<file path="config.mk">
export PLATFORM = ihp-sg13g2
export DESIGN_NAME = write_port_arbiter
export DESIGN_NICKNAME = d
export VERILOG_FILES = /design/src/rtl/write_port_arbiter.sv
export SDC_FILE = /design/constraint.sdc
export NUM_CORES = 1
export LEC_CHECK = 0
export ABC_CLOCK_PERIOD_IN_PS = 1800
export BUFFER_PORTS_ARGS = -buffer_cell sg13g2_buf_4
export CAP_MARGIN = 15
export CORE_AREA = 24 24 580 583
export CTS_BUF_LIST = sg13g2_buf_2 sg13g2_buf_4 sg13g2_buf_8
export CTS_CLUSTER_DIAMETER = 120
export CTS_CLUSTER_SIZE = 4
export DETAILED_ROUTE_END_ITERATION = 12
export DIE_AREA = 0 0 604 607
export PLACE_DENSITY_LB_ADDON = 0.12
export SLEW_MARGIN = 20
export SYNTH_ARGS = -nofsm -noshare
export SYNTH_HDL_FRONTEND = slang
export SYNTH_SLANG_ARGS = --single-unit
</file>
<file path="constraint.sdc">
create_clock -name clk -period 1.8 [get_ports clk]
set_input_delay 0.27 -clock clk [delete_from_list [all_inputs] [get_ports clk]]
set_output_delay 0.27 -clock clk [all_outputs]
set_load 0.01 [all_outputs]
</file>
<file path="src/rtl/write_port_arbiter.sv">
// Round-robin arbiter granting one of N_MASTERS bursting writers access to a shared
// slave write port; ownership ends after BURST_LEN beats or TIMEOUT idle cycles.
module write_port_arbiter #(
  parameter int N_MASTERS = 8,
  parameter int LANES     = 6,
  parameter int DATA_W    = 32,
  parameter int BURST_LEN = 4,
  parameter int TIMEOUT   = 16,
  localparam int ID_W     = (N_MASTERS > 1) ? $clog2(N_MASTERS) : 1,
  localparam int BEAT_W   = LANES * DATA_W
) (
  input  logic                          clk,
  input  logic                          rst_n,
  input  logic [N_MASTERS-1:0]          m_wvalid,
  output logic [N_MASTERS-1:0]          m_wready,
  input  logic [N_MASTERS*BEAT_W-1:0]   m_wdata,
  output logic                          s_wvalid,
  input  logic                          s_wready,
  output logic [BEAT_W-1:0]             s_wdata,
  output logic [ID_W-1:0]               grant_id,
  output logic                          busy
);

  localparam logic [0:0] IDLE  = 1'b0;
  localparam logic [0:0] GRANT = 1'b1;

  logic [0:0]      state_q, state_d;
  logic [ID_W-1:0] rr_ptr_q, rr_ptr_d;
  logic [ID_W-1:0] grant_id_q, grant_id_d;
  logic [7:0]      beat_cnt_q, beat_cnt_d;
  logic [7:0]      idle_cnt_q, idle_cnt_d;

  logic            pick_valid;
  logic [ID_W-1:0] pick_id;
  logic            beat;
  logic            owner_valid;
  logic [BEAT_W-1:0] slice [N_MASTERS];

  genvar gi;
  generate
    for (gi = 0; gi < N_MASTERS; gi++) begin : g_master
      assign slice[gi]    = m_wdata[gi*BEAT_W +: BEAT_W];
      assign m_wready[gi] = busy & rst_n & s_wready & (grant_id_q == ID_W'(gi));
    end
  endgenerate

  assign busy        = (state_q == GRANT);
  assign grant_id    = grant_id_q;
  assign owner_valid = m_wvalid[grant_id_q];
  // Outputs are forced quiet while rst_n is low so no beat slips through the reset edge.
  assign s_wvalid    = busy & rst_n & owner_valid;
  assign s_wdata     = slice[grant_id_q];
  assign beat        = s_wvalid & s_wready;

  // Scan downward so the lowest offset from rr_ptr wins.
  always_comb begin
    int idx;
    pick_valid = 1'b0;
    pick_id    = rr_ptr_q;
    idx        = 0;
    for (int k = N_MASTERS - 1; k >= 0; k--) begin
      idx = int'(rr_ptr_q) + k;
      if (idx >= N_MASTERS) idx = idx - N_MASTERS;
      if (m_wvalid[idx]) begin
        pick_valid = 1'b1;
        pick_id    = ID_W'(idx);
      end
    end
  end

  always_comb begin
    logic release_now;
    state_d     = state_q;
    rr_ptr_d    = rr_ptr_q;
    grant_id_d  = grant_id_q;
    beat_cnt_d  = beat_cnt_q;
    idle_cnt_d  = idle_cnt_q;
    release_now = 1'b0;

    case (state_q)
      IDLE: begin
        if (pick_valid) begin
          grant_id_d = pick_id;
          beat_cnt_d = '0;
          idle_cnt_d = '0;
          state_d    = GRANT;
        end
      end
      default: begin
        if (beat) begin
          idle_cnt_d = '0;
          if (beat_cnt_q == 8'(BURST_LEN - 1)) release_now = 1'b1;
          else beat_cnt_d = beat_cnt_q + 8'd1;
        end else if (!owner_valid) begin
          if (idle_cnt_q == 8'(TIMEOUT - 1)) release_now = 1'b1;
          else idle_cnt_d = idle_cnt_q + 8'd1;
        end
        // A stalled beat (valid, not ready) leaves both counters untouched.
        if (release_now) begin
          state_d  = IDLE;
          rr_ptr_d = (grant_id_q == ID_W'(N_MASTERS - 1)) ? '0 : grant_id_q + ID_W'(1);
        end
      end
    endcase
  end

  always_ff @(posedge clk) begin
    if (!rst_n) begin
      state_q    <= IDLE;
      rr_ptr_q   <= '0;
      grant_id_q <= '0;
      beat_cnt_q <= '0;
      idle_cnt_q <= '0;
    end else begin
      state_q    <= state_d;
      rr_ptr_q   <= rr_ptr_d;
      grant_id_q <= grant_id_d;
      beat_cnt_q <= beat_cnt_d;
      idle_cnt_q <= idle_cnt_d;
    end
  end

endmodule

</file>
==> results of run 1 <==
[power breakdown]
part,internal [mW],switching (mW)
combinational,5.57,3.63
clock,0.207,0.146
sequential,0.714,0.0158
total,6.49,3.79
[final cells by class]
| cell class | count | area, um^2 |
|---|---|---|
| clock buffers | 5 | 118 |
| multi-input cells | 834 | 21100 |
| fillers | 22500 | 257000 |
| inverters | 16 | 88.9 |
| diodes | 5 | 27.2 |
| tie cells | 23 | 167 |
| clock inverters | 1 | 5.44 |
| flip-flops and latches | 23 | 1130 |
| repair buffers | 2049 | 29100 |
[cell usage in the layout, fill, tap and decap left out, types with 2 or more instances in the layout]
master	count
antennanp	5
nor2_1	34
xnor2_1	5
buf_4	1793
buf_8	65
dfrbpq_1	20
nand4_1	11
tiehi	23
buf_16	2
xor2_1	5
nor3_2	2
buf_1	124
a21oi_1	25
and3_1	2
mux4_1	393
a21o_1	6
o21ai_1	24
inv_1	16
dfrbpq_2	3
nor2b_1	3
or3_1	4
nor3_1	14
a221oi_1	6
or4_1	4
nand3_1	15
nand2_2	3
a22oi_1	4
and2_1	8
nand3b_1	4
mux2_1	202
mux2_2	10
buf_2	70
nor4_1	9
nor2_2	9
nand2b_1	9
nand2_1	17
or2_1	3
[sequential cells by signal, summed over array words and instances, names as in the netlist]
| name | cells |
|---|---|
| beat_cnt_q | 8 |
| idle_cnt_q | 8 |
| grant_id | 3 |
| rr_ptr_q | 3 |
| busy | 1 |
[kinds of logic (layout without fill, tap and decap cells)]
kind of cell / count (synthesis) / in the layout / synth area share, %
DFF: 23 / 23 / 4.76
muxes: 605 / 605 / 79.6
AOI/OAI and AO/OA: 67 / 67 / 2.85
other: 1 / 28 / 0.0307
buffers and inverters: 178 / 2071 / 6.25
and+or+nand+nor: 152 / 152 / 5.91
xor gates and xnor gates: 10 / 10 / 0.614
[layer usage]
metal	GRT usage, %	part of all wire (%)	vias to the layer above
Metal5	0.367	1.1	-
Metal4	0.523	1.8	110
Metal3	19.6	50	447
Metal2	22.8	47	10000
Metal1	-	-	8746
[worst max-delay path: cells and delay by family (launching register included)]
kind,cells,cell delay [ns]
mux,2,0.45
flops,1,0.19
buf+inv,5,0.64
[metrics by stage]
| stage | utilization, % | area (um^2) |
|---|---|---|
| CTS | 16.7 | 51500 |
| floorplan | - | 23800 |
| finish | 16.7 | 51700 |
| detailed placement | 16.6 | 51300 |
| global route | 16.7 | 51700 |
| global placement | 16.6 | 51300 |
[how the worst max path moves through the flow]
| stage | start | to | slack [ns] | cells after the start |
|---|---|---|---|---|
| 6_report | grant_id[0] | s_wdata[152] | 0.1 | 7 |
| 5_1_grt | grant_id[1] | s_wdata[128] | -0.03 | 7 |
| 4_1_cts | grant_id[0] | rr_ptr_q[1] | 0.009 | 9 |
| 3_5_place_dp | grant_id[0] | s_wdata[42] | -0.16 | 7 |
| 3_3_place_gp | grant_id[1] | s_wdata[155] | -0.03 | 8 |
| 2_1_floorplan | grant_id[0] | s_wdata[100] | 0.28 | 5 |
[what timing repair did]
item | 4_1_cts | 5_1_grt
setup buffers | 5 | 4
setup endpoints to repair | 170 | 73
pin swaps | 1 | 1
gates resized for setup | 23 | 30
gates cloned | 0 | 0
==> results.cfg, run 1 <==
[die]
ios = 1752
die_w_um = 604
core_um2 = 309000
n_tap_cell = 0
die_height_um = 607
rows = 147
die_area_um2 = 367000
initial_utilization_pct = 7.66

[yosys]
ys.flop_type = dfrbpq_1
yosysSeqAreaShare_pct = 4.76
avgSynthCellArea_um2 = 22.8
synth_commonest_cells = 393 x mux4_1, 210 x mux2_1, 134 x buf_1
netlist_top_cells_area = mux4_1 63%, mux2_1 16%, dfrbpq_1 4.8%, buf_1 4.1%, nor2_1 1.0%
syn_inst = 1036
yosysWarnings = 1
synth_top_area_cell = mux4_1
yosysTopAreaCellShare_pct = 63.3
synth_cell_types = 35
syn_area_um2 = 23700
synth-seq-cells = 23
synth_most_common_cell = mux4_1

[global_routing]
grt_overflow = 0
grt_max_degree = 9
antenna_found_initial = 33
grt_first_pass_wirelength_um = 375000
grt_usage_pct = 10.8
grt_pass1_vias = 22100

[sta]
drv_fanout = 0
tightest_slew_ns = 0.321
min_period_ns = 1.70
setup_tns_ns = 0
hold_slack_ns = 0.307
report.final.slew_viol_count = 0
finalSetupViolations = 0
max-slew-margin-rel_pct = 87.2
hold_viol = 0
fin_skew_ns = 0.00314
fin_crit_sh_pct = 94.5
clock.fmax_mhz = 588
grt_setup_unrepaired = yes
setup_ws_ns = 0.0998

[placement]
placedCellCount = 2936
port_buffers = 1751
globalplace.congestion = 0.692
place_ws_ns = -0.156
place_hpwl_um = 308000

[outcome]
outcome = finished, final reports clean

[setup_path]
cpMostUsedCell = buf_8
crit_type = reg -> out
reg2reg_from = rr_ptr_q[1]
ff2ff_path_depth = 10
cpMaxStageDelayCell = mux4_1
regToRegEndpoint = grant_id[0]
path_cells = buf_2 -> buf_8 -> buf_1 -> buf_8 -> mux4_1 -> mux2_1 -> buf_4
worst-endpoint-arrival_ns = 1.43
worstSetupEndpointType = primary output
required_ns = 1.53
rrSetupSlack_ns = 0.16
critPathMaxStageDelay_ns = 0.23
cp-start-kind = register
worst-path-max-fanout = 8

[clock_network]
clock_path_buffers = 2
cts_buffers = 5
cts_sinks = 23
clk_pin_slew_ns = 0.03
clockRootBuffer = buf_8
cts_hold_buf = 0
ctsHtreeMaxLevel = 2
clk_latency_ns = 0.15
cts_tree = built

[layout]
final_nets = 4499
fin_cells = 2956
area_growth_pct = 119
drive_above_1_share_pct = 66.5

[route]
ant_nets = 0
drc_errors = 0
wl_um = 320000
route.vias.total = 19300
routed_via_density = 6.53
first_pass_iters = 4
drt_iter0_markers = 1362
routedWlPerCell_um = 108
metal3_length_um = 161000
metal2_length_um = 150000
wl_metal4_um = 5750

[power]
vdd_drop_max_uv = 3940
pwr_density_cell_nw_per_um2 = 199
p_leak_nw = 16500
finalPower_mw = 10.3

[flow_run]
cap_violations = 0

[worst_hold_path]
hp-start = rst_n
hold_depth = 3
hold_class = in -> reg
min_to = busy
Note: power is estimated with default switching activity, not from simulation.
==> run 2: changes to the inputs <==
--- a/config.mk
+++ b/config.mk
@@ -6,14 +6,14 @@
 export NUM_CORES = 1
 export LEC_CHECK = 0
 export ABC_CLOCK_PERIOD_IN_PS = 1800
-export BUFFER_PORTS_ARGS = -buffer_cell sg13g2_buf_4
 export CAP_MARGIN = 15
-export CORE_AREA = 24 24 580 583
+export CORE_AREA = 20 20 572 575
 export CTS_BUF_LIST = sg13g2_buf_2 sg13g2_buf_4 sg13g2_buf_8
 export CTS_CLUSTER_DIAMETER = 120
 export CTS_CLUSTER_SIZE = 4
 export DETAILED_ROUTE_END_ITERATION = 12
-export DIE_AREA = 0 0 604 607
+export DIE_AREA = 0 0 592 595
+export DONT_BUFFER_PORTS = 1
 export PLACE_DENSITY_LB_ADDON = 0.12
 export SLEW_MARGIN = 20
 export SYNTH_ARGS = -nofsm -noshare
==> run 2 against run 1 <==
Effect of this change: non-clock buffer count decreased by 1677; clock skew about the same; sequential power decreased by 0.5%; core utilization decreased by 7.6 points; count of clock-buffer cells in the layout unchanged; final area decreased by 46%; critical path type unchanged; critical endpoint is now s_wdata[189]; highest routed layer unchanged.
==> results.cfg, run 2 (synthesis results as in run 1) <==
[outcome]
outcome = finished, final reports clean

[sta]
report.final.slew_viol_count = 0
drv_fanout = 0
fin_skew_ns = 0.00345
hold_viol = 0
max-slew-margin-rel_pct = 87.0
clock.fmax_mhz = 580
grt_setup_unrepaired = yes
finalSetupViolations = 0
min_period_ns = 1.72
hold_slack_ns = 0.215
setup_tns_ns = 0
tightest_slew_ns = 0.325
fin_crit_sh_pct = 95.7

[route]
wl_um = 282000
first_pass_iters = 5
ant_nets = 0
routedWlPerCell_um = 216
route.vias.total = 14300
drt_iter0_markers = 1420
routed_via_density = 11.0
drc_errors = 0

[placement]
place_hpwl_um = 271000
port_buffers = 0
placedCellCount = 1265
dpl-instance-area_um2 = 27400
globalplace.congestion = 0.820

[layout]
top_regs = beat_cnt_q (8), idle_cnt_q (8)
final_common_cell = mux4_1
final_cell_mix = 393 x mux4_1, 201 x mux2_1, 117 x buf_1, 105 x buf_8, 83 x buf_2
fin_cells = 1304
area_growth_pct = 17.9
final_nets = 2822
drive_above_1_share_pct = 22.4
post-route-cell-area_um2 = 27900
fin_util_pct = 9.17

[clock_network]
clockRootBuffer = buf_8
clock_path_buffers = 2
cts_buffers = 5
cts_sinks = 23
clk_pin_slew_ns = 0.03
cts_tree = built
cts_hold_buf = 0
clk_latency_ns = 0.15
ctsHtreeMaxLevel = 2

[setup_path]
required_ns = 1.53
crit_type = reg -> out
worstSetupEndpointType = primary output
cp-start-kind = register
worst-path-max-fanout = 8
worst-endpoint-arrival_ns = 1.45

[global_routing]
grt_pass1_vias = 14000
grt_overflow = 0
grt_first_pass_wirelength_um = 321000
grt_max_degree = 14
antenna_found_initial = 153
grt_usage_pct = 9.84

[die]
core_um2 = 304000
initial_utilization_pct = 7.77
die_area_um2 = 352000
n_tap_cell = 0
die_w_um = 592
rows = 146
ios = 1752
die_height_um = 595

[power]
vdd_drop_max_uv = 4940
p_leak_nw = 17400
pwr_density_cell_nw_per_um2 = 281

[worst_hold_path]
hold_class = in -> reg

[flow_run]
cap_violations = 0
## run 2: changes by cell type in the layout (fill, tap and decap cells not counted), sizes merged
| cell | delta |
|---|---|
| antennanp | +25 |
| buf | -1677 |
## run 2: final timing paths
path                                      end  slack [ns]  depth (start not counted)          start
worst max-delay path             s_wdata[189]        0.08                          7    grant_id[0]
worst min register to register  idle_cnt_q[2]        0.33                          1  idle_cnt_q[2]
worst max register to register    grant_id[1]        0.14                         10    rr_ptr_q[1]
worst min-delay path                     busy        0.21                          2          rst_n
## run 2: worst max-delay path, cell delays in order, from the launching register on
cell and delay [ns]:
dfrbpq_2 0.20, buf_8 0.10, buf_4 0.12, buf_2 0.20
buf_2 0.17, mux4_1 0.24, mux2_1 0.17, buf_8 0.11
## run 2: per-stage QoR
stage / worst slack, ns / total power [mW]
detailed placement: 0.0457 / 7.43
floorplan: 0.275 / 4.85
global placement: 0.0739 / 7.45
global route: -0.000312 / 8.14
CTS: 0.00277 / 7.85
finish: 0.0771 / 7.84
## run 2: timing repair
item	CTS	global route
gates resized for setup	32	23
pin swaps	0	2
setup endpoints to repair	65	90
setup buffers	3	1
## run 2: final cells by class
cell class,count,area [um^2]
Antenna cell,30,163
Clock buffer,5,118
Clock inverter,1,5.44
Fill cell,22700,276000
Inverter,16,88.9
Multi-Input combinational cell,834,21100
Sequential cell,23,1130
Tie cell,23,167
Timing Repair Buffer,372,5160
## run 2: per-layer routing
metal	wire length [um]	GRT usage, %	up-vias
Metal1	-	-	5417
Metal2	127000	20.2	7608
Metal3	141000	17.8	1024
Metal4	10600	1.15	288
Metal5	3190	0.408	-
## run 2: power by group
group	switching [mW]	internal (mW)	total, mW
clock network	0.156	0.207	0.380
logic	2.97	3.76	6.74
registers	0.0132	0.713	0.726
total	3.14	4.68	7.84
==> run 3: changes to the inputs <==
--- a/config.mk
+++ b/config.mk
@@ -7,14 +7,14 @@
 export LEC_CHECK = 0
 export ABC_CLOCK_PERIOD_IN_PS = 1800
 export CAP_MARGIN = 15
-export CORE_AREA = 20 20 572 575
-export CTS_BUF_LIST = sg13g2_buf_2 sg13g2_buf_4 sg13g2_buf_8
+export CORE_AREA = 25 25 577 580
 export CTS_CLUSTER_DIAMETER = 120
 export CTS_CLUSTER_SIZE = 4
 export DETAILED_ROUTE_END_ITERATION = 12
-export DIE_AREA = 0 0 592 595
+export DIE_AREA = 0 0 602 605
 export DONT_BUFFER_PORTS = 1
 export PLACE_DENSITY_LB_ADDON = 0.12
+export SKIP_LAST_GASP = 1
 export SLEW_MARGIN = 20
 export SYNTH_ARGS = -nofsm -noshare
 export SYNTH_HDL_FRONTEND = slang
==> run 3 against run 2 <==
Effect of this change: register-to-register slack worse by 0.04 ns; clock power up 57%; count of clock-buffer cells in the layout did not move; sequential power is essentially flat; fmax is 0.47% lower; clock skew fell by 0.0014 ns; critical path type unchanged; critical endpoint is now s_wdata[0]; highest routed layer unchanged.
==> results.cfg, run 3 (synthesis results as in run 1) <==
[layout]
top_regs = beat_cnt_q (8), idle_cnt_q (8)
post-route-cell-area_um2 = 28600
final_cell_mix = 393 x mux4_1, 194 x mux2_1, 133 x buf_1, 107 x buf_8, 74 x buf_2
area_growth_pct = 21.1
final_nets = 2843
drive_above_1_share_pct = 23.2
final_common_cell = mux4_1

[power]
vdd_drop_max_uv = 3170
pwr_density_cell_nw_per_um2 = 287
p_leak_nw = 17400

[clock_network]
cts_buffers = 5
clockRootBuffer = buf_16
cts_tree = built
clk_pin_slew_ns = 0.02
cts_sinks = 23
clock_path_buffers = 2
clk_latency_ns = 0.14
ctsHtreeMaxLevel = 2

[sta]
fin_skew_ns = 0.00209
hold_slack_ns = 0.228
fin_crit_sh_pct = 96.2
max-slew-margin-rel_pct = 87.2
report.final.slew_viol_count = 0
grt_setup_unrepaired = yes
setup_tns_ns = 0
setup_ws_ns = 0.0690
clock.fmax_mhz = 578
drv_fanout = 0
tightest_slew_ns = 0.322
min_period_ns = 1.73
finalSetupViolations = 0
hold_viol = 0

[global_routing]
antenna_found_initial = 160
grt_usage_pct = 9.81
grt_overflow = 0
grt_first_pass_wirelength_um = 330000
grt_pass1_vias = 14000
grt_max_degree = 14

[outcome]
outcome = finished, final reports clean

[route]
ant_nets = 0
first_pass_iters = 5
wl_um = 291000
routedWlPerCell_um = 216
drc_errors = 0
route.vias.total = 14500
routed_via_density = 10.7
wl_metal4_um = 11800
metal2_length_um = 131000
drt_iter0_markers = 1369
metal3_length_um = 146000

[placement]
globalplace.congestion = 0.822
place_ws_ns = -0.135
port_buffers = 0
place_hpwl_um = 280000
dpl-instance-area_um2 = 27800

[setup_path]
cpMostUsedCell = buf_4
worstSetupEndpointType = primary output
worst-path-buf-inv = 3
path_cells = buf_4 -> buf_4 -> buf_1 -> mux4_1 -> mux2_1
critPathTopFamily = buffers and inverters
worst-endpoint-arrival_ns = 1.46
critPathMaxStageDelay_ns = 0.31
cpMaxStageDelayCell = mux4_1
cp-start-kind = register
crit_type = reg -> out
worst-path-max-fanout = 8
required_ns = 1.53

[die]
initial_utilization_pct = 7.77
ios = 1752
die_area_um2 = 364000
rows = 146
die_height_um = 605
core_um2 = 304000
die_w_um = 602
n_tap_cell = 0

[flow_run]
cap_violations = 0

[worst_hold_path]
hold_class = in -> reg
==> run 3: cell count changes in the layout (fill, tap and decap cells not counted), sizes merged <==
cell | previous run | this run
antennanp | 30 | 55
buf | 377 | 398
==> run 3: what timing repair did <==
item | CTS | global route
endpoints found under the setup margin | 100 | 60
hold buffers | 0 | 0
setup buffers | 1 | 3
gates resized for setup | 35 | 34
pin swaps | 1 | 2
==> run 3: final timing paths <==
path / startpoint / to / slack [ns] / cells after the start
worst min register to register: idle_cnt_q[3] / idle_cnt_q[3] / 0.31 / 2
worst max register to register: rr_ptr_q[1] / grant_id[2] / 0.10 / 12
worst max-delay path: grant_id[0] / s_wdata[0] / 0.07 / 5
worst min-delay path: rst_n / idle_cnt_q[2] / 0.23 / 2
==> run 3: routing by layer <==
metal	GRT usage [%]	vias to the layer above	part of all wire (%)
Metal2	20.1	7700	45
Metal1	-	5486	-
Metal4	1.32	300	4.0
Metal5	0.214	-	1.0
Metal3	17.8	1015	50
==> run 3: area by class of cell <==
cell class	count	area [um^2]
diodes	55	299
clock buffers	5	227
clock inverters	1	5.44
fillers	22700	276000
inverters	16	88.9
multi-input cells	834	21100
flip-flops and latches	23	1130
tie cells	23	167
repair buffers	393	5650
==> run 3: worst reg2reg max path, stage delays in order (launching register included) <==
cell and delay (ns):
dfrbpq_2 0.20, buf_8 0.09, buf_8 0.08, mux2_1 0.19
mux4_1 0.23, nor3_2 0.09, buf_2 0.11, nand2_2 0.06
o21ai_1 0.12, buf_2 0.13, buf_1 0.09, nand3_1 0.10
o21ai_1 0.07
==> run 3: report_power, final <==
| group | switching [mW] | internal (mW) | total, mW |
|---|---|---|---|
| Combinational | 3.01 | 3.88 | 6.88 |
| Clock | 0.174 | 0.406 | 0.598 |
| Sequential | 0.0120 | 0.716 | 0.728 |
==> run 3: through the flow <==
stage                     util (%)  power, mW  cells
final                         9.41       8.21   1350
after global routing          9.41       8.57   1349
after CTS                     9.25       8.24   1292
after detailed placement      9.13       7.58   1285
after global placement        9.13       7.61   1284
after floorplan                  -       4.85   1058
